==> config.mk <==
export PLATFORM = ihp-sg13g2
export DESIGN_NAME = square_root_module_flat
export DESIGN_NICKNAME = d
export VERILOG_FILES = /design/src/rtl/square_root_module_pkg.sv /design/src/rtl/square_root_module_if.sv /design/src/rtl/square_root_module_iter_stage.sv /design/src/rtl/square_root_module.sv /design/src/flat_wrapper.sv
export SDC_FILE = /design/constraint.sdc
export NUM_CORES = 1
export LEC_CHECK = 0
export ABC_AREA = 1
export ABC_CLOCK_PERIOD_IN_PS = 2720
export BUFFER_PORTS_ARGS = -buffer_cell sg13g2_buf_2
export CORE_MARGIN = 25
export CORE_UTILIZATION = 36
export DETAILED_ROUTE_END_ITERATION = 8
export PLACE_DENSITY_LB_ADDON = 0.08
export SLEW_MARGIN = 40
export SYNTH_ARGS = -nofsm -noshare
export SYNTH_HDL_FRONTEND = slang
export SYNTH_SLANG_ARGS = --single-unit
==> constraint.sdc <==
create_clock -name clk -period 2.72 [get_ports clk]
set_clock_uncertainty 0.15 [all_clocks]
set_input_delay 0 -clock clk [delete_from_list [all_inputs] [get_ports clk]]
set_output_delay 0 -clock clk [all_outputs]
set_load 0.01 [all_outputs]
==> src/rtl/square_root_module_pkg.sv <==
// Shared constants and types for the fixed-point square-root unit.
//
// LAMP_FLOAT_F_DW  fraction width of the lampFPU single-precision format
// SQRT_N           operand width (hidden bit + fraction), must be even
// SQRT_ITER        number of recurrence iterations = significant root bits
// SQRT_RAD_W       radicand shift-register width ({s, 2N zeros})
// SQRT_REM_W       partial-remainder width, wide enough for {rem, 2 bits}
// SQRT_CNT_W       iteration counter width
// sqrt_state_e     control FSM states
package square_root_module_pkg;

  localparam int unsigned LAMP_FLOAT_F_DW = 7;
  localparam int unsigned SQRT_N          = 1 + LAMP_FLOAT_F_DW;
  localparam int unsigned SQRT_ITER       = 3 * SQRT_N / 2;
  localparam int unsigned SQRT_RAD_W      = 3 * SQRT_N;
  localparam int unsigned SQRT_REM_W      = SQRT_ITER + 3;
  localparam int unsigned SQRT_CNT_W      = $clog2(SQRT_ITER + 1);

  typedef enum logic [1:0] {
    StIdle,
    StBusy,
    StDone
  } sqrt_state_e;

endpackage

==> src/rtl/square_root_module_if.sv <==
// Start/valid handshake bundle for the square-root unit.
//
// doSqrt_i  requester -> unit  start request, level-sampled while idle
// s_i       requester -> unit  N-bit unsigned radicand
// res_o     unit -> requester  2N-bit root in Q(N).(N)
// valid_o   unit -> requester  one-cycle result strobe
//
// master: requester side, slave: square-root unit side.
interface square_root_module_if #(
  parameter int unsigned N = 8
) ();

  logic             doSqrt_i;
  logic [N-1:0]     s_i;
  logic [2*N-1:0]   res_o;
  logic             valid_o;

  modport master (
    output doSqrt_i,
    output s_i,
    input  res_o,
    input  valid_o
  );

  modport slave (
    input  doSqrt_i,
    input  s_i,
    output res_o,
    output valid_o
  );

endinterface

==> src/rtl/square_root_module_iter_stage.sv <==
// One step of the radix-2 restoring square-root recurrence (purely combinational).
//
// rem_i   partial remainder in
// root_i  partial root in
// bits_i  next two radicand bits (MSB first)
// rem_o   updated partial remainder
// root_o  partial root with the new digit appended
//
// RemW must be at least RootW + 3 so that {rem, bits} never overflows.
module square_root_module_iter_stage #(
  parameter int unsigned RemW  = 15,
  parameter int unsigned RootW = 12
) (
  input  logic [RemW-1:0]  rem_i,
  input  logic [RootW-1:0] root_i,
  input  logic [1:0]       bits_i,
  output logic [RemW-1:0]  rem_o,
  output logic [RootW-1:0] root_o
);

  logic [RemW-1:0] rem_sh;
  logic [RemW-1:0] trial_sub;

  // The remainder is bounded by 2*root, so dropping its top bits on the shift is lossless.
  assign rem_sh    = RemW'({rem_i, bits_i});
  assign trial_sub = RemW'({root_i, 2'b01});

  always_comb begin
    rem_o  = rem_sh;
    root_o = RootW'({root_i, 1'b0});
    if (rem_sh >= trial_sub) begin
      rem_o  = rem_sh - trial_sub;
      root_o = RootW'({root_i, 1'b1});
    end
  end

endmodule

==> src/rtl/square_root_module.sv <==
// Multi-cycle unsigned fixed-point square root for the lampFPU sqrt datapath.
// Computes res_o = floor(sqrt(s_i * 2^(2N))), i.e. sqrt(s_i) with N integer and
// N fraction bits, one root bit per cycle (SQRT_ITER cycles per operation).
//
// clk       clock, rising edge
// rst       synchronous active-high reset
// sqrt_bus  slave side of square_root_module_if (doSqrt_i, s_i, res_o, valid_o)
//
// Optional build macro SQRT_MODULE_ZERO_BYPASS_EN: a zero radicand skips the
// recurrence and completes on the cycle after the start edge.
module square_root_module
  import square_root_module_pkg::*;
(
  input logic                  clk,
  input logic                  rst,
  square_root_module_if.slave  sqrt_bus
);

  sqrt_state_e              state_q, state_d;
  logic [SQRT_RAD_W-1:0]    rad_q, rad_d;
  logic [SQRT_REM_W-1:0]    rem_q, rem_d;
  logic [SQRT_ITER-1:0]     root_q, root_d;
  logic [SQRT_CNT_W-1:0]    cnt_q, cnt_d;
  logic [2*SQRT_N-1:0]      res_q, res_d;

  logic [SQRT_REM_W-1:0]    rem_nxt;
  logic [SQRT_ITER-1:0]     root_nxt;

  square_root_module_iter_stage #(
    .RemW  (SQRT_REM_W),
    .RootW (SQRT_ITER)
  ) u_iter_stage (
    .rem_i  (rem_q),
    .root_i (root_q),
    .bits_i (rad_q[SQRT_RAD_W-1 -: 2]),
    .rem_o  (rem_nxt),
    .root_o (root_nxt)
  );

  always_comb begin
    state_d = state_q;
    rad_d   = rad_q;
    rem_d   = rem_q;
    root_d  = root_q;
    cnt_d   = cnt_q;
    res_d   = res_q;

    unique case (state_q)
      StIdle: begin
        if (sqrt_bus.doSqrt_i) begin
          rad_d  = {sqrt_bus.s_i, {(2 * SQRT_N){1'b0}}};
          rem_d  = '0;
          root_d = '0;
          cnt_d  = '0;
`ifdef SQRT_MODULE_ZERO_BYPASS_EN
          if (sqrt_bus.s_i == '0) begin
            state_d = StDone;
            res_d   = '0;
          end else begin
            state_d = StBusy;
          end
`else
          state_d = StBusy;
`endif
        end
      end

      StBusy: begin
        rad_d  = rad_q << 2;
        rem_d  = rem_nxt;
        root_d = root_nxt;
        cnt_d  = cnt_q + 1'b1;
        if (cnt_q == SQRT_CNT_W'(SQRT_ITER - 1)) begin
          state_d = StDone;
          res_d   = (2 * SQRT_N)'(root_nxt);
        end
      end

      StDone: begin
        state_d = StIdle;
      end

      default: begin
        state_d = StIdle;
      end
    endcase
  end

  always_ff @(posedge clk) begin
    if (rst) begin
      state_q <= StIdle;
      rad_q   <= '0;
      rem_q   <= '0;
      root_q  <= '0;
      cnt_q   <= '0;
      res_q   <= '0;
    end else begin
      state_q <= state_d;
      rad_q   <= rad_d;
      rem_q   <= rem_d;
      root_q  <= root_d;
      cnt_q   <= cnt_d;
      res_q   <= res_d;
    end
  end

  assign sqrt_bus.res_o   = res_q;
  assign sqrt_bus.valid_o = (state_q == StDone);

endmodule

==> src/flat_wrapper.sv <==
// flat-port wrapper written by rule: the top's interface ports become plain ports
module square_root_module_flat import square_root_module_pkg::*;
  (clk, rst, sqrt_bus_doSqrt_i, sqrt_bus_s_i, sqrt_bus_res_o, sqrt_bus_valid_o);
  square_root_module_if #(.N((8))) sqrt_bus_i ();
  input logic clk;
  input logic rst;
  input wire logic [$bits(sqrt_bus_i.doSqrt_i)-1:0] sqrt_bus_doSqrt_i;
  input wire logic [$bits(sqrt_bus_i.s_i)-1:0] sqrt_bus_s_i;
  output wire logic [$bits(sqrt_bus_i.res_o)-1:0] sqrt_bus_res_o;
  output wire logic [$bits(sqrt_bus_i.valid_o)-1:0] sqrt_bus_valid_o;
  assign sqrt_bus_i.doSqrt_i = sqrt_bus_doSqrt_i;
  assign sqrt_bus_i.s_i = sqrt_bus_s_i;
  assign sqrt_bus_res_o = sqrt_bus_i.res_o;
  assign sqrt_bus_valid_o = sqrt_bus_i.valid_o;
  square_root_module u_core (.clk(clk), .rst(rst), .sqrt_bus(sqrt_bus_i));
endmodule
==> ihp-sg13g2_excerpts/config.mk <==
# Excerpt of ihp-sg13g2/config.mk
# The design's config.mk overrides what is set with ?=.
export DONT_USE_CELLS += \
sg13g2_lgcp_1 \
sg13g2_sighold \
sg13g2_slgcp_1 \
sg13g2_dfrbp_2
export CORE_MARGIN ?= 17.5
export PLACE_DENSITY ?= 0.65
export MIN_ROUTING_LAYER    ?= Metal2
export MAX_ROUTING_LAYER    ?= Metal5
==> ihp-sg13g2_excerpts/tech.lef <==
# Excerpt of ihp-sg13g2/lef/sg13g2_tech.lef
LAYER Metal1
  TYPE ROUTING ;
  DIRECTION HORIZONTAL ;
  PITCH 0.42 ;
  WIDTH 0.16 ;
END Metal1
LAYER Metal2
  TYPE ROUTING ;
  DIRECTION VERTICAL ;
  PITCH 0.48 ;
  WIDTH 0.20 ;
END Metal2
LAYER Metal3
  TYPE ROUTING ;
  DIRECTION HORIZONTAL ;
  PITCH 0.42 ;
  WIDTH 0.20 ;
END Metal3
LAYER Metal4
  TYPE ROUTING ;
  DIRECTION VERTICAL ;
  PITCH 0.48 ;
  WIDTH 0.20 ;
END Metal4
LAYER Metal5
  TYPE ROUTING ;
  DIRECTION HORIZONTAL ;
  PITCH 0.42 ;
  WIDTH 0.20 ;
END Metal5
# Excerpt of ihp-sg13g2/lef/sg13g2_stdcell.lef
SITE CoreSite
  CLASS CORE ;
  SIZE 0.48 BY 3.78 ;
END CoreSite
==> ihp-sg13g2_excerpts/setRC.tcl <==
# Excerpt of ihp-sg13g2/setRC.tcl
# kohm/um and pF/um, for estimates until the routed wires are extracted.
set_layer_rc -layer Metal2 -resistance 2.53519E-03 -capacitance 1.69121E-04
set_layer_rc -layer Metal3 -resistance 1.54329E-03 -capacitance 1.82832E-04
set_layer_rc -layer Metal4 -resistance 6.31424E-04 -capacitance 1.66454E-04
set_layer_rc -layer Metal5 -resistance 6.84051E-04 -capacitance 8.57431E-05
set_wire_rc -signal -resistance 2.07259E-03 -capacitance 1.73072E-04
set_wire_rc -clock -resistance 2.48603E-03 -capacitance 1.44812E-04
==> ihp-sg13g2_excerpts/cells.lib <==
/* Excerpt of the cell library that the flow read, with its values unchanged. It holds, for a
   selection of cell families, the type with the most total area after synthesis of the first run.
   Some cells of the worst setup path after synthesis of the first run are included. Delay tables
   are given for some arcs of that path. Further tables are examples, with their first few index
   points only. Other cells, attributes and tables are omitted. */
/* ihp-sg13g2/lib/sg13g2_stdcell_typ_1p20V_25C.lib */
library (sg13g2_stdcell_typ_1p20V_25C) {
  delay_model : table_lookup;
  capacitive_load_unit (1,pf);
  leakage_power_unit : "1pW";
  time_unit : "1ns";
  voltage_unit : "1V";
  nom_temperature : 25;
  nom_voltage : 1.2;
  operating_conditions (sg13g2_stdcell_typ_1p20V_25C) {
    process : 1;
    temperature : 25;
    voltage : 1.2;
  }
  lu_table_template (TIMING_DELAY_7x7ds1) {
    variable_1 : input_net_transition;
    variable_2 : total_output_net_capacitance;
  }
  power_lut_template (passive_POWER_7x1ds1) {
    variable_1 : input_transition_time;
  }
  cell (sg13g2_a21oi_1) {
    area : 9.072;
    cell_leakage_power : 114.477;
    pin (Y) {
      direction : "output";
      function : "!((A1*A2)+B1)";
      max_capacitance : 0.3;
    }
    pin (A1) {
      direction : "input";
      capacitance : 0.00301392;
    }
    pin (A2) {
      direction : "input";
      capacitance : 0.00304949;
    }
    pin (B1) {
      direction : "input";
      capacitance : 0.00287829;
    }
  }
  cell (sg13g2_buf_8) {
    area : 23.5872;
    pin (X) {
      direction : "output";
      function : "A";
      max_capacitance : 2.4;
      timing () {
        related_pin : "A";
        timing_sense : positive_unate;
        timing_type : combinational;
        cell_rise (TIMING_DELAY_7x7ds1) {
          index_1 ("0.0186, 0.0966, 0.174, 0.3294, 0.6408, 1.263, 2.5074");
          index_2 ("0.001, 0.1872, 0.312, 0.5184, 0.864, 1.44, 2.4");
          values ( \
            "0.0558704, 0.128711, 0.172578, 0.244419, 0.365035, 0.565099, 0.898737", \
            "0.0936785, 0.167695, 0.211413, 0.283443, 0.403843, 0.604508, 0.938082", \
            "0.118276, 0.194256, 0.23788, 0.309986, 0.430223, 0.630608, 0.964049", \
            "0.153844, 0.234287, 0.277558, 0.348997, 0.468887, 0.668695, 1.00243", \
            "0.202884, 0.292883, 0.335451, 0.406911, 0.526009, 0.725633, 1.05896", \
            "0.269509, 0.377137, 0.419155, 0.489546, 0.608051, 0.806617, 1.13888", \
            "0.359444, 0.487487, 0.536873, 0.606497, 0.725066, 0.923544, 1.25452" \
          );
        }
      }
    }
    pin (A) {
      direction : "input";
      capacitance : 0.00856578;
    }
  }
  cell (sg13g2_dfrbpq_1) {
    area : 48.9888;
    cell_leakage_power : 510.516;
    pin (Q) {
      direction : "output";
      function : "IQ";
      max_capacitance : 0.3;
    }
    pin (CLK) {
      direction : "input";
      capacitance : 0.00276968;
      internal_power () {
        rise_power (passive_POWER_7x1ds1) {
          index_1 ("0.0186, 0.0966, 0.174");
          values ( \
            "0.0110468, 0.0106605, 0.0106869" \
          );
        }
      }
    }
    pin (D) {
      direction : "input";
      capacitance : 0.00141962;
    }
    pin (RESET_B) {
      direction : "input";
      capacitance : 0.00508666;
    }
    ff (IQ,IQN) {
      clear : "RESET_B'";
      clocked_on : "CLK";
      next_state : "D";
    }
  }
  cell (sg13g2_nand2_1) {
    area : 7.2576;
    cell_leakage_power : 81.2456;
    pin (Y) {
      direction : "output";
      function : "!(A*B)";
      max_capacitance : 0.3;
      timing () {
        related_pin : "A";
        timing_sense : negative_unate;
        timing_type : combinational;
        cell_rise (TIMING_DELAY_7x7ds1) {
          index_1 ("0.0186, 0.0966, 0.174, 0.3294, 0.6408, 1.263, 2.5074");
          index_2 ("0.001, 0.0234, 0.039, 0.0648, 0.108, 0.18, 0.3");
          values ( \
            "0.022718, 0.0868603, 0.130096, 0.20142, 0.320847, 0.520133, 0.85146", \
            "0.0437056, 0.129513, 0.174291, 0.246105, 0.365471, 0.565524, 0.89649", \
            "0.0541793, 0.163308, 0.213434, 0.287968, 0.407899, 0.606988, 0.938816", \
            "0.0673349, 0.215685, 0.278617, 0.36541, 0.493274, 0.695091, 1.0268", \
            "0.0822709, 0.29173, 0.37664, 0.49014, 0.644312, 0.865312, 1.20561", \
            "0.0964593, 0.388683, 0.511224, 0.665425, 0.871485, 1.1448, 1.53076", \
            "0.10454, 0.507495, 0.681373, 0.905076, 1.19194, 1.56387, 2.05647" \
          );
        }
      }
    }
    pin (A) {
      direction : "input";
      capacitance : 0.00288593;
    }
    pin (B) {
      direction : "input";
      capacitance : 0.00297812;
    }
  }
  cell (sg13g2_o21ai_1) {
    area : 9.072;
    cell_leakage_power : 126.64;
    pin (Y) {
      direction : "output";
      function : "!((A1+A2)*B1)";
      max_capacitance : 0.3;
    }
    pin (A1) {
      direction : "input";
      capacitance : 0.00337155;
    }
    pin (A2) {
      direction : "input";
      capacitance : 0.0033406;
    }
    pin (B1) {
      direction : "input";
      capacitance : 0.00320963;
    }
  }
  cell (sg13g2_xnor2_1) {
    area : 14.5152;
    cell_leakage_power : 194.767;
    pin (Y) {
      direction : "output";
      function : "!(A^B)";
      max_capacitance : 0.3;
    }
    pin (A) {
      direction : "input";
      capacitance : 0.00562179;
    }
    pin (B) {
      direction : "input";
      capacitance : 0.00508831;
    }
  }
}
# After elaboration in Yosys (flattened, before gate mapping)
# Cells that the tools add are included.
# op_classes
addsub	2
n_lt_le_gt_ge	1
eq_ne	5
n_mux	13
n_reduce_logical	5
# ops
operator	n
case mux 24 bit (2 select lines)	1
2-to-1 mux 13 bit	2
case mux 13 bit (2 select lines)	1
2-to-1 mux 24 bit	1
case mux 12 bit (2 select lines)	1
greater-or-equal comparator 15 x 14 -> 1 bit	1
subtractor 13 bit	1
2-to-1 mux 12 bit	1
case mux 4 bit (2 select lines)	1
AND reduction 2 bit	3
adder 4 x 1 -> 4 bit (second input constant)	1
== test 4 bit (second input constant)	1
2-to-1 mux 2 bit	2
2-to-1 mux 4 bit	1
case mux 2 bit (2 select lines)	1
== test 2 x 1 -> 1 bit (second input constant)	1
== test 2 bit (second input constant)	1
logical NOT 2 bit	1
!= test 2 x 1 -> 1 bit (second input constant)	1
!= test 2 bit (second input constant)	1
nonzero test 2 bit	1
2-to-1 mux 1 bit	1
# totals
reg_bits	67
inputBits	11
out_inout_bits	17
wordCells	32

# Longest topological paths before layout
# Gate-level depths: netlist of the first run.
# depth
depth_word	3
ltp_mapped	22
depth_no_buf	22

# By module
# Synthesis of the first run repeated with hierarchy kept, for this count alone.
# unflattened
hier_cells	408
area_unflattened_um2	5636.3
# modules_own_cells
module	n_inst	cells_each	area_each_um2	seq_area_each_um2
square_root_module	1	269	4375.3	2596.4
square_root_module_iter_stage	1	139	1261.0	0.0

# Worst setup path after synthesis of the first run
# OpenSTA, ideal clock, no wires.
# synth_timing
path_kind	reg2reg
startpoint	register u_core.rad_q[22]
endpoint	register u_core.rem_q[6]
setup_ns	0.117
arrival_ns	1.431
t_required_ns	2.453
setup_slack_ns	1.022
path_stages_with_launch	22
path_buffers	1
period_less_slack_ns	1.698
cell_sequence	dfrbpq_1 nor2_1 o21ai_1 nand2_1 nand2_2 nand2_2 nand2_2 nand2_2 nand2_2 nand3_1 nand2_1 nand3_1 nand2_1 nand3_1 nand2_1 nand2_1 nand2_2 buf_8 nand2_2 o21ai_1 nand2_1 nand2_1
# synth_between
elab_chain_cells	3
word_cells_on_any_way	4
classes_between	add/sub (1); order compare (1); mux (2)
# synth_rtl
element	line	source
from (decl)	square_root_module.sv:20	logic [SQRT_RAD_W-1:0] rad_q, rad_d;
from (signal assigned)	square_root_module.sv:99	rad_q <= rad_d;
subtractor 13 bit or greater-or-equal comparator 15 x 14 -> 1 bit (tied branches)	square_root_module_iter_stage.sv:32, square_root_module_iter_stage.sv:31	
2-to-1 mux 13 bit (*)	square_root_module_iter_stage.sv:31	if (rem_sh >= trial_sub) begin
case mux 13 bit (2 select lines) (*)	square_root_module.sv:48	unique case (state_q)
to (signal assigned)	square_root_module.sv:100	rem_q <= rem_d;
to (decl)	square_root_module.sv:21	logic [SQRT_REM_W-1:0] rem_q, rem_d;
# Every way passes the cells marked *; elsewhere a longest branch is shown, timed or not.
# A chain may end at the register's enable or synchronous reset.

# Worst setup path in the final report of the first run
# layout_timing
startpoint	register u_core.rad_q[22]
endpoint	register u_core.rem_q[7]
# Same word-level chain as after synthesis.

# Use of the excerpt's cells after synthesis of the first run
# synth_cell_usage
cell	n	total_area_um2
dfrbpq_1	51	2498.4
nand2_1	80	580.6
o21ai_1	46	417.3
a21oi_1	30	272.2
xnor2_1	14	203.2
buf_8	2	47.2
other types (18)	113	899.6
all cells	336	4918.5

# Worst setup path after synthesis of the first run, arc by arc
# OpenSTA, ideal clock, no wires.
# synth_launch
path_kind	reg2reg
launch_clock_arrival_ns	0.0000
# synth_path_arcs
cell	arc	edge_in_out	in_slew_ns	load_pF	cell_delay_ns
dfrbpq_1	CLK->Q	rise->rise	0.0000	0.0116	0.1781
nor2_1	B->Y	rise->fall	0.0577	0.0090	0.0554
o21ai_1	A1->Y	fall->rise	0.0434	0.0080	0.1255
nand2_1	A->Y	rise->fall	0.1162	0.0055	0.0800
nand2_2	A->Y	fall->rise	0.0602	0.0108	0.0472
nand2_2	A->Y	rise->fall	0.0406	0.0055	0.0441
nand2_2	A->Y	fall->rise	0.0412	0.0108	0.0415
nand2_2	A->Y	rise->fall	0.0406	0.0083	0.0507
nand2_2	A->Y	fall->rise	0.0410	0.0059	0.0336
nand3_1	A->Y	rise->fall	0.0273	0.0058	0.0760
nand2_1	A->Y	fall->rise	0.0781	0.0059	0.0564
nand3_1	A->Y	rise->fall	0.0456	0.0058	0.0825
nand2_1	A->Y	fall->rise	0.0781	0.0059	0.0564
nand3_1	A->Y	rise->fall	0.0456	0.0058	0.0825
nand2_1	A->Y	fall->rise	0.0781	0.0029	0.0457
nand2_1	A->Y	rise->fall	0.0347	0.0055	0.0545
nand2_2	A->Y	fall->rise	0.0481	0.0261	0.0688
buf_8	A->X	rise->rise	0.0710	0.0362	0.0952
nand2_2	A->Y	rise->fall	0.0336	0.0031	0.0366
o21ai_1	B1->Y	fall->rise	0.0293	0.0029	0.0364
nand2_1	A->Y	rise->fall	0.0675	0.0028	0.0531
nand2_1	A->Y	fall->rise	0.0440	0.0014	0.0309
# synth_path_end
arrival_ns	1.4309
t_required_ns	2.4525
setup_slack_ns	1.0216

==> summary.md, run 1 <==
| Metric | Value |
|---|---|
| Status | `finished, final reports clean` |
| Cts repair resizes | `0` |
| Instance area at placement | `0.00549 sq mm` |
| Number of synthesized register bits | `51` |
| Site Rows | `30` |
| Final Worst Setup Slack | `0.582 ns` |
| Antenna violations before repair | `0` |
| Primary FF master, synth | `dfrbpq_1` |
| Vias | `2,227` |
| Starting density of the core | `0.373` |
| Remaining global-route overflow | `0` |
| Syn Area/Cell | `14.6 sq um` |
| Cell area after layout | `0.00582 sq mm` |
| Yosys warns | `1` |
| Tap cells | `0` |
| Worst setup path end | `u_core.rem_q[7]` |
| Pre-CTS setup slack | `0.618 ns` |
| # IOs | `28` |
| Total number of H-tree levels | `3` |
| Clk sink count | `51` |
| Period Utilization, post-route | `0.786` |
| Worst setup path start | `u_core.rad_q[22]` |
| Worst-Margin Slew | `0.335 ns` |
| Total CTS buffers | `9` |
| Cell Pwr Density | `387 mW/mm^2` |
| Layout area overhead | `18.4%` |
| Max-cap violations | `0` |
| # setup viols final | `0` |
| Critical Path RT | `2.67 ns` |
| Most frequent cell after synthesis | `nand2_1` |
| Root Driver | `buf_4` |
| Worst setup SP type | `flip-flop` |
| 1st-pass router iterations | `4` |
| Clk pin slew, worst setup/hold paths | `0.05 ns` |
| IO buf count | `23` |
| CP arrival | `2.08 ns` |
| Peak supply drop | `0.00540 V` |
| Leakage | `0.477 uW` |
| Min Tclk post-route | `2.14 ns` |
| Iter 0 DRT Violations | `68` |
| Residual DRC | `0` |
| Share of the synthesized area in the top cell type | `0.508` |
| RSZ-0062 raised after global routing | `false` |
| Slew Viols, Final | `0` |
| Metal4 WL | `103 um` |
| Worst Hold Class | `in2reg` |
| All-layer global routing usage | `0.0446` |
| Yosys top cell by area | `dfrbpq_1` |
| Critical path type | `reg2reg` |
| TNS Setup | `0 ns` |
| R2R Path End | `u_core.rem_q[7]` |
| Critical path peak fanout | `8` |
| Via/cell ratio | `5.08` |
| Max-fanout violation count | `0` |
| Metal2 Wirelength | `4670 um` |
| Worst Setup End Kind | `flip-flop` |
| Largest net degree at the start of global routing | `9` |
| Diode count | `0` |
| Drt wl/cell | `19.8 um` |
| Drt total wl | `8680 um` |
| Die area | `0.0279 sq mm` |
| First-pass GRT wire length | `14,500 um` |
| Slew headroom | `0.866` |
| Clk buf depth | `2` |
| Largest cells by area after synthesis | `dfrbpq_1 (51%), nand2_1 (12%), o21ai_1 (8.5%)` |
| Register area share after synthesis | `0.508` |
| Post-synth cell types | `24` |
| RD Place Congestion | `0.456` |
| Core area | `0.0132 sq mm` |
| Reg-to-Reg Start | `u_core.rad_q[22]` |
| CTS tree | `built` |
| Post-synth top cells | `nand2_1 (80), dfrbpq_1 (51), o21ai_1 (46), inv_1 (36), a21oi_1 (30)` |
| Die Wd | `167 um` |
| Proportion of layout cells with a drive suffix above 1 | `0.100` |
| R2R cell count | `21` |
| Vias in the first global route | `2,414` |
| Metal3 wire len | `3900 um` |
| Mapped Area | `0.00492 sq mm` |
| Final net count | `446` |
| Post-layout util | `0.442` |
| Syn Inst Count | `336` |
| Final hold violation count | `0` |
| Worst-Skew Late Latency | `0.24 ns` |
| Hpwl dp | `6720 um` |
| Final ANT Viol Nets | `0` |
| Die Span Y | `167 um` |
| Max Freq | `468 MHz` |
| R2R setup slack | `0.58 ns` |
[critical path, cell delays in order, from the launching register on]
cell and delay [ns]:
dfrbpq_1 0.22, nor2_1 0.07, o21ai_1 0.13, nand2_1 0.08
nand2_2 0.05, nand2_2 0.05, nand2_2 0.05, nand2_2 0.06
nand2_2 0.04, nand3_1 0.08, nand2_1 0.07, nand3_1 0.10
nand2_1 0.06, nand3_1 0.09, nand2_1 0.05, nand2_1 0.06
nand2_2 0.07, buf_1 0.17, inv_2 0.13, nand2_1 0.06
nand3_1 0.08, o21ai_1 0.07
[flip-flops by register name, summed over array words and instances, names as in the netlist]
register / count
u_core.rem_q: 13
u_core.root_q: 12
u_core.sqrt_bus.res_o: 12
u_core.rad_q: 8
u_core.cnt_q: 4
u_core.state_q: 2
[power by group]
part | total (uW) | internal [uW] | switching (uW)
combinational | 763 | 291 | 472
sequential | 1200 | 1140 | 55.0
clock | 294 | 128 | 166
total | 2250 | 1560 | 692
[cells in the final DEF (no fill, tap or decap), drive strengths merged]
master | Yosys | layout
xnor2 | 14 | 14
nor4 | 1 | 1
mux2 | 2 | 2
nand2b | 6 | 6
nand3 | 12 | 12
a21oi | 30 | 30
inv | 38 | 43
and2 | 1 | 1
dlygate4sd3 | 0 | 11
dfrbpq | 51 | 51
a22oi | 9 | 9
buf | 15 | 48
nor2 | 17 | 17
tielo | 1 | 4
o21ai | 46 | 46
tiehi | 1 | 51
xor2 | 1 | 1
nor3 | 2 | 2
nor2b | 1 | 1
nand2 | 88 | 88
[area by class of cell]
class | count | area, sq um
Multi-Input combinational cell | 230 | 2050
Inverter | 38 | 214
Timing Repair Buffer | 50 | 504
Tie cell | 55 | 399
Sequential cell | 51 | 2500
Clock buffer | 9 | 131
Fill cell | 841 | 7350
Clock inverter | 5 | 27.2
[cell families (layout without fill, tap and decap cells)]
group | count (synthesis) | after routing | synth area share
AO/OA/AOI/OAI | 85 | 85 | 0.160
XOR/XNOR | 15 | 15 | 0.0443
buffers and inverters | 53 | 102 | 0.0723
flip-flops | 51 | 51 | 0.508
multiplexers | 2 | 2 | 0.00738
other | 2 | 55 | 0.00295
AND/OR/NAND/NOR | 128 | 128 | 0.205
[metal layers]
layer | vias to the layer above | part of all wire | GRT usage
Metal1 | 1277 | - | -
Metal2 | 936 | 0.54 | 0.109
Metal3 | 14 | 0.45 | 0.0729
Metal4 | 0 | 0.012 | 0
Metal5 | - | 0 | 0
[metrics by stage]
step | std cells | power, uW | hold WS, ns
final | 438 | 2250 | 0.0317
after global routing | 438 | 2410 | 0.0663
after CTS | 438 | 2270 | 0.0297
after detailed placement | 413 | 1960 | 0.0520
after global placement | 413 | 1970 | 0.0414
after floorplan | 389 | 1880 | -0.0270
[how the worst min path moves through the flow]
stage                           start                to  slack, ns  cells after the start
finish              sqrt_bus_doSqrt_i   u_core.cnt_q[2]       0.03                      4
global route        sqrt_bus_doSqrt_i   u_core.cnt_q[2]       0.07                      4
CTS                 sqrt_bus_doSqrt_i   u_core.cnt_q[2]       0.03                      4
detailed placement    sqrt_bus_s_i[1]  u_core.rad_q[17]       0.05                      3
global placement      sqrt_bus_s_i[1]  u_core.rad_q[17]       0.04                      3
floorplan             sqrt_bus_s_i[0]  u_core.rad_q[16]      -0.03                      2
[timing repair]
item / 4_1_cts / 5_1_grt
endpoints found under the setup margin: 0 / 0
hold endpoints to repair: 20 / 0
hold buffers: 11 / 0
setup buffers: 0 / 0
Note: power is estimated with default switching activity, not from simulation.
==> run 2, diff against run 1 <==
ABC_AREA = 0   (was 1)
ABC_CLOCK_PERIOD_IN_PS = 1920   (was 2720)
clock period = 1.92 ns   (was 2.72 ns; I/O delays follow)
==> run 2 against run 1 <==
- the flow now finishes with violations (negative setup slack)
- sequential cell count unchanged
- via count increased by 7.3%
- synthesized cell count unchanged
- utilization increased by 0.95 points
- first-iteration DRC count unchanged
- sequential power increased by 39%
- total power increased by 51%
- cell count increased by 5.7%
- critical path type unchanged
- largest cell class unchanged
- largest power group unchanged
- highest routed layer is now Metal5
==> summary.md, run 2 <==
| Metric | Value |
|---|---|
| Status | `finished, violations left (was finished, final reports clean)` |
| Failing checks | `negative setup slack` |
| Post-synth cell types | `30 (was 24)` |
| Worst setup SP type | `flip-flop (unchanged)` |
| Site Rows | `31 (was 30)` |
| Comb power frac | `0.379 (was 0.339)` |
| Final net count | `469 (was 446)` |
| Mapped Area | `0.00515 sq mm (was 0.00492 sq mm)` |
| Total number of H-tree levels | `3 (unchanged)` |
| All-layer global routing usage | `0.0458 (was 0.0446)` |
| Reg power frac | `0.491 (was 0.531)` |
| Core area | `0.0139 sq mm (was 0.0132 sq mm)` |
| Most flop-heavy register | `u_core.rem_q (unchanged)` |
| Pre-CTS setup slack | `-0.0515 ns (was 0.618 ns)` |
| Critical path type | `reg2reg (unchanged)` |
| Critical Path RT | `1.89 ns (was 2.67 ns)` |
| Remaining global-route overflow | `0 (unchanged)` |
| Residual DRC | `0 (unchanged)` |
| Internal power | `2440 uW (was 1560 uW)` |
| # setup viols final | `11 (was 0)` |
| Worst path most repeated cell | `buf_2` |
| Root Driver | `buf_4 (unchanged)` |
| Slew Viols, Final | `0 (unchanged)` |
| Period Utilization, post-route | `1.02 (was 0.786)` |
| Die Wd | `170 um (was 167 um)` |
| Yosys top cell by area | `dfrbpq_1 (unchanged)` |
| Max-cap violations | `0 (unchanged)` |
| Primary FF master, synth | `dfrbpq_1 (unchanged)` |
| Final Worst Setup Slack | `-0.0457 ns (was 0.582 ns)` |
| Drt wl/cell | `19.9 um (was 19.8 um)` |
| TNS Setup | `-0.330 ns (was 0 ns)` |
| 1st-pass router iterations | `6 (was 4)` |
| Hpwl dp | `6890 um (was 6720 um)` |
| Tap cells | `0 (unchanged)` |
| Reg-to-Reg Start | `u_core.rad_q[23] (was u_core.rad_q[22])` |
| CP peak stage delay | `0.21 ns (was 0.22 ns)` |
| Diode count | `0 (unchanged)` |
| Total power | `3390 uW (was 2250 uW)` |
| Clk pin slew, worst setup/hold paths | `0.06 ns (was 0.05 ns)` |
| Filler cell count | `878 (was 841)` |
| Worst-Margin Slew | `0.342 ns (was 0.335 ns)` |
| Most frequent cells in the layout | `tiehi (51), dfrbpq_1 (49), nand2_1 (47) (was nand2_1 (80), dfrbpq_1 (51), tiehi (51))` |
| Slew headroom | `0.864 (was 0.866)` |
| Most frequent cell after synthesis | `dfrbpq_1 (was nand2_1)` |
| RD Place Congestion | `0.473 (was 0.456)` |
| Max FFs per register | `13 (unchanged)` |
| Die area | `0.0288 sq mm (was 0.0279 sq mm)` |
| Sw frac | `0.280 (was 0.307)` |
| Number of synthesized register bits | `51 (unchanged)` |
| Die Span Y | `170 um (was 167 um)` |
| Antenna violations before repair | `0 (unchanged)` |
| CTS tree | `built (unchanged)` |
| Syn Area/Cell | `15.3 sq um (was 14.6 sq um)` |
| Min-delay src | `rst (was sqrt_bus_doSqrt_i)` |
| Worst Setup End Kind | `flip-flop (unchanged)` |
| Starting density of the core | `0.370 (was 0.373)` |
| Placed insts | `426 (was 413)` |
| Register area share after synthesis | `0.485 (was 0.508)` |
| Yosys warns | `1 (unchanged)` |
| Syn Inst Count | `336 (unchanged)` |
| IO buf count | `23 (unchanged)` |
| Total CTS buffers | `9 (unchanged)` |
| Via/cell ratio | `5.16 (was 5.08)` |
| Cell Pwr Density | `539 mW/mm^2 (was 387 mW/mm^2)` |
| Hold WS | `0.127 ns (was 0.0317 ns)` |
| Vias in the first global route | `2,479 (was 2,414)` |
| Most common cell after layout, fill and taps aside | `tiehi (was nand2_1)` |
| Post-synth top cells | `dfrbpq_1 (51), nand2_1 (47), nor2_1 (43), inv_1 (24), o21ai_1 (24) (was nand2_1 (80), dfrbpq_1 (51), o21ai_1 (46), inv_1 (36), a21oi_1 (30))` |
| Drt total wl | `9240 um (was 8680 um)` |
| Clock network power share | `0.131 (was 0.130)` |
| Iter 0 DRT Violations | `68 (unchanged)` |
| Worst-Skew Late Latency | `0.25 ns (was 0.24 ns)` |
| First-pass GRT wire length | `14,900 um (was 14,500 um)` |
| Crit-path slowest cell | `dfrbpq_2 (was dfrbpq_1)` |
| RSZ-0062 raised after global routing | `true (was false)` |
| Clk buf depth | `2 (unchanged)` |
| Largest cells by area after synthesis | `dfrbpq_1 (48%), nand2_1 (6.6%), nor2_1 (6.1%) (was dfrbpq_1 (51%), nand2_1 (12%), o21ai_1 (8.5%))` |
| Vias | `2,389 (was 2,227)` |
| Peak supply drop | `0.00746 V (was 0.00540 V)` |
| Layout area overhead | `22.2% (was 18.4%)` |
| Leakage | `0.497 uW (was 0.477 uW)` |
| Final ANT Viol Nets | `0 (unchanged)` |
| Final non-filler cell total | `463 (was 438)` |
| Clk sink count | `51 (unchanged)` |
| Max-fanout violation count | `0 (unchanged)` |
| Total net switching power | `951 uW (was 692 uW)` |
| Min Tclk post-route | `1.97 ns (was 2.14 ns)` |
| Largest net degree at the start of global routing | `9 (unchanged)` |
| Worst Hold Class | `in2reg (unchanged)` |
| Worst setup path start | `u_core.rad_q[23] (was u_core.rad_q[22])` |
| CP Cell Sequence | `nor3_2, o21ai_1, a221oi_1, buf_2, buf_2, nor4_2, nor4_2, nand3_1, a221oi_1, buf_2, buf_8, nor2_1, xnor2_1, o21ai_1 (was nor2_1, o21ai_1, nand2_1, nand2_2, nand2_2, nand2_2, nand2_2, nand2_2, nand3_1, nand2_1, nand3_1, nand2_1, nand3_1, nand2_1, nand2_1, nand2_2, buf_1, inv_2, nand2_1, nand3_1, o21ai_1)` |
| Proportion of layout cells with a drive suffix above 1 | `0.123 (was 0.100)` |
| Final hold violation count | `0 (unchanged)` |
| CP arrival | `1.94 ns (was 2.08 ns)` |
| Share of the synthesized area in the top cell type | `0.485 (was 0.508)` |
| Max Freq | `509 MHz (was 468 MHz)` |
| # IOs | `28 (unchanged)` |
| Critical path peak fanout | `8 (unchanged)` |
run 2: changes by cell type after synthesis, moves of 5 or more:
cell,previous run,this run
nor3_1,2,11
nand2_2,8,0
a22oi_1,9,19
nand4_1,0,5
nor2_1,15,43
nand3_1,12,6
o21ai_1,46,24
nand2_1,80,47
inv_1,36,24
a21oi_1,30,19
run 2: power by group through the flow:
stage,Clock [uW],Combinational [uW],Sequential (uW)
after floorplan,0,916,1660
after global placement,0,1050,1690
after detailed placement,0,1060,1690
after CTS,475,1110,1670
after global routing,519,1410,1680
final,443,1280,1670
run 2: final timing paths:
check / end / slack [ns] / cells past startpoint
setup / recovery: u_core.rem_q[5] / -0.05 / 14
hold / removal: u_core.rad_q[17] / 0.13 / 3
setup reg to reg: u_core.rem_q[5] / -0.05 / 14
hold reg to reg: u_core.rem_q[11] / 0.14 / 2
run 2: cell type report:
| class | count | area [sq um] | area share |
|---|---|---|---|
| clock buffer | 11 | 145 | 0.0230 |
| clock inverter | 5 | 27.2 | 0.00432 |
| inverter | 24 | 131 | 0.0207 |
| multi-input combinational | 238 | 2340 | 0.371 |
| sequential | 51 | 2500 | 0.397 |
| tie | 55 | 399 | 0.0634 |
| timing repair buffer | 79 | 757 | 0.120 |
run 2: what timing repair did:
item	in CTS	in global routing
cloned	0	0
pin swaps	3	13
endpoints found under the setup margin	11	15
endpoints found under the hold margin	17	0
setup buffers	3	8
resized for setup	2	12
hold buffers	11	0
run 2: per-layer routing:
layer | vias up | track usage | routed length [um] | share of wire
Metal2 | 1019 | 0.116 | 5300 | 0.57
Metal5 | - | 0 | 13 | 0.0014
Metal3 | 17 | 0.0716 | 3870 | 0.42
Metal1 | 1349 | - | - | -
Metal4 | 4 | 0 | 52 | 0.0056
run 2: stage by stage:
stage	utilization	instance area, sq um
after floorplan	-	5540
after detailed placement	0.416	5810
after global routing	0.452	6300
after CTS	0.444	6190
after global placement	0.416	5810
final	0.452	6300
run 2: critical path: cells and delay by family (launching register included):
family,cells,cell delay [ns]
AOI/OAI and AO/OA,4,0.51
and+or+nand+nor,5,0.44
buffers and inverters,4,0.43
DFF,1,0.21
xor gates and xnor gates,1,0.09
run 2: kinds of logic after synthesis:
family	Yosys count	synth area share
xor+xnor	23	0.0648
mux	6	0.0211
other cells	2	0.00282
compound gates	68	0.131
flops	51	0.485
buf+inv	45	0.0665
simple gates	141	0.229
==> run 3, diff against run 2 <==
CORE_UTILIZATION = 53   (was 36)
PLACE_DENSITY = 0.81   (was default)
PLACE_DENSITY_LB_ADDON = default   (was 0.08)
==> run 3 against run 2 <==
- the flow still finishes with violations (negative setup slack)
- sequential power barely moved
- wire length is 0.80% lower
- clock power is 4.5% lower
- largest cell class unchanged
- cell count grew 0.22%
- highest routed layer is now Metal4
- worst hold slack worse by 0.11 ns
- worst setup slack worse by 0.044 ns
- sequential share of layout area increased by 0.10 points
- utilization rose by 23 points
- combinational power barely moved
- via count grew 3.9%
- die area down 23%
==> summary.md, run 3 (synthesized netlist as in run 2, its figures left out) <==
| Metric | Value |
|---|---|
| Reg power frac | `0.496 (was 0.491)` |
| Critical path peak fanout | `4 (was 8)` |
| RD Place Congestion | `0.489 (was 0.473)` |
| Crit-path slowest cell | `dfrbpq_1 (was dfrbpq_2)` |
| Peak supply drop | `0.00602 V (was 0.00746 V)` |
| Most flop-heavy register | `u_core.rem_q (unchanged)` |
| RSZ-0062 raised after global routing | `true (unchanged)` |
| Drt total wl | `9160 um (was 9240 um)` |
| Layout area overhead | `21.9% (was 22.2%)` |
| Status | `finished, violations left (unchanged)` |
| IO buf count | `23 (unchanged)` |
| CP arrival | `1.96 ns (was 1.94 ns)` |
| Internal power | `2400 uW (was 2440 uW)` |
| Critical path type | `reg2reg (unchanged)` |
| Proportion of layout cells with a drive suffix above 1 | `0.119 (was 0.123)` |
| All-layer global routing usage | `0.0582 (was 0.0458)` |
| CTS tree | `built (unchanged)` |
| Vias in the first global route | `2,422 (was 2,479)` |
| Worst-Margin Slew | `0.299 ns (was 0.342 ns)` |
| Final hold violation count | `0 (unchanged)` |
| Final Worst Setup Slack | `-0.0895 ns (was -0.0457 ns)` |
| Drt wl/cell | `19.7 um (was 19.9 um)` |
| Diode count | `0 (unchanged)` |
| Max-cap violations | `0 (unchanged)` |
| Min Tclk post-route | `2.01 ns (was 1.97 ns)` |
| Slew Viols, Final | `0 (unchanged)` |
| Final net count | `470 (was 469)` |
| Comb power frac | `0.379 (about the same)` |
| Failing checks | `negative setup slack (unchanged)` |
| Iter 0 DRT Violations | `176 (was 68)` |
| Pre-CTS setup slack | `-0.161 ns (was -0.0515 ns)` |
| Starting density of the core | `0.557 (was 0.370)` |
| Worst setup SP type | `flip-flop (unchanged)` |
| Total CTS buffers | `9 (unchanged)` |
| Most common cell after layout, fill and taps aside | `tiehi (unchanged)` |
| Total number of H-tree levels | `3 (unchanged)` |
| Most frequent cells in the layout | `tiehi (51), dfrbpq_1 (49), nand2_1 (46) (was tiehi (51), dfrbpq_1 (49), nand2_1 (47))` |
| Worst Hold Class | `in2reg (unchanged)` |
| CP Cell Sequence | `nor3_2, o21ai_1, a221oi_1, buf_2, buf_1, o21ai_1, nand4_1, buf_1, nand4_1, nand3_1, buf_1, o21ai_1, buf_1, nand4_1, nand4_1 (was nor3_2, o21ai_1, a221oi_1, buf_2, buf_2, nor4_2, nor4_2, nand3_1, a221oi_1, buf_2, buf_8, nor2_1, xnor2_1, o21ai_1)` |
| Die area | `0.0221 sq mm (was 0.0288 sq mm)` |
| Max-fanout violation count | `0 (unchanged)` |
| Critical Path RT | `1.87 ns (was 1.89 ns)` |
| Via/cell ratio | `5.35 (was 5.16)` |
| Antenna violations before repair | `0 (unchanged)` |
| First-pass GRT wire length | `14,800 um (was 14,900 um)` |
| Clk pin slew, worst setup/hold paths | `0.05 ns (was 0.06 ns)` |
| Vias | `2,483 (was 2,389)` |
| Final non-filler cell total | `464 (was 463)` |
| Max Freq | `498 MHz (was 509 MHz)` |
| Remaining global-route overflow | `0 (unchanged)` |
| Sw frac | `0.285 (was 0.280)` |
| Period Utilization, post-route | `1.05 (was 1.02)` |
| Total net switching power | `959 uW (was 951 uW)` |
| Hpwl dp | `6930 um (was 6890 um)` |
| # IOs | `28 (unchanged)` |
| Final ANT Viol Nets | `0 (unchanged)` |
| Cell Pwr Density | `535 mW/mm^2 (was 539 mW/mm^2)` |
| Die Wd | `149 um (was 170 um)` |
| Largest net degree at the start of global routing | `9 (unchanged)` |
| Core area | `0.00925 sq mm (was 0.0139 sq mm)` |
| Clock network power share | `0.126 (was 0.131)` |
| Family with the most delay on the worst path | `simple AND/OR/NAND/NOR gates (was compound AO/OA/AOI/OAI gates)` |
| Die Span Y | `149 um (was 170 um)` |
| Max FFs per register | `13 (unchanged)` |
| # setup viols final | `14 (was 11)` |
| 1st-pass router iterations | `5 (was 6)` |
| Filler cell count | `478 (was 878)` |
| CP peak stage delay | `0.21 ns (about the same)` |
| Root Driver | `buf_4 (unchanged)` |
| Worst-Skew Late Latency | `0.23 ns (was 0.25 ns)` |
| Placed insts | `427 (was 426)` |
| Bufs and invs on worst path | `5 (was 4)` |
| Slew headroom | `0.881 (was 0.864)` |
| Tap cells | `0 (unchanged)` |
| Clk buf depth | `2 (unchanged)` |
| Leakage | `0.213 uW (was 0.497 uW)` |
| Clk sink count | `51 (unchanged)` |
| Site Rows | `25 (was 31)` |
| Worst Setup End Kind | `flip-flop (unchanged)` |
| Residual DRC | `0 (unchanged)` |
==> run 3: cell count changes in the layout (fill, tap and decap cells not counted) <==
| cell | previous run | this run |
|---|---|---|
| a21oi_2 | 2 | 0 |
| nand2_2 | 0 | 1 |
| nand2_1 | 47 | 46 |
| buf_1 | 40 | 42 |
| buf_8 | 2 | 1 |
| a21oi_1 | 17 | 19 |
==> run 3: power groups by stage <==
stage | combinational, uW | sequential (uW) | clock (uW)
after floorplan | 916 | 1660 | 0
after detailed placement | 1070 | 1690 | 0
final | 1270 | 1670 | 423
after global routing | 1400 | 1680 | 481
after global placement | 1030 | 1680 | 0
after CTS | 1150 | 1670 | 435
==> run 3: worst paths after layout <==
path	endpoint	start	depth (start not counted)	slack (ns)
worst min register to register	u_core.rem_q[11]	u_core.rem_q[11]	2	0.15
worst max register to register	u_core.rem_q[12]	u_core.rem_q[0]	15	-0.09
worst min-delay path	u_core.cnt_q[0]	sqrt_bus_doSqrt_i	4	0.02
worst max-delay path	u_core.rem_q[12]	u_core.rem_q[0]	15	-0.09
==> run 3: area by class of cell <==
class                      instances  area, sq um  area share
clock inverter                     5         27.2     0.00433
clock buffer                      11          145      0.0231
multi-input combinational        238         2330       0.371
tie                               55          399      0.0635
timing repair buffer              80          748       0.119
inverter                          24          131      0.0208
sequential                        51         2500       0.398
==> run 3: per-stage QoR <==
step           setup TNS, ns  utilization  hold WS [ns]  power [uW]  area, sq um
2_1_floorplan              0            -       -0.0357        2580         5540
3_3_place_gp               0        0.628       0.00894        2710         5820
3_5_place_dp           -1.67        0.628       0.00872        2760         5820
4_1_cts            -0.000292        0.672       0.00909        3260         6220
5_1_grt                -3.47        0.679        0.0333        3560         6280
6_report              -0.732        0.679        0.0167        3360         6280
==> run 3: worst min-delay path, cell delays in order <==
cell	delay (ns)
buf_2	0.06
o21ai_1	0.15
a21oi_1	0.12
nor2_1	0.03
==> run 3: repair_timing <==
item / in CTS / in global routing
hold endpoints to repair: 15 / 0
setup buffers: 4 / 6
hold buffers: 11 / 0
resized for setup: 4 / 7
endpoints found under the setup margin: 15 / 15
pin swaps: 3 / 8
==> run 3: routing by layer <==
metal   wire length [um]  GRT usage  vias up  part of all wire
Metal5                 0          0        -                 0
Metal4               377          0        0             0.041
Metal3              3400     0.0798       72              0.37
Metal2              5380      0.163     1054              0.59
Metal1                 -          -     1357                 -
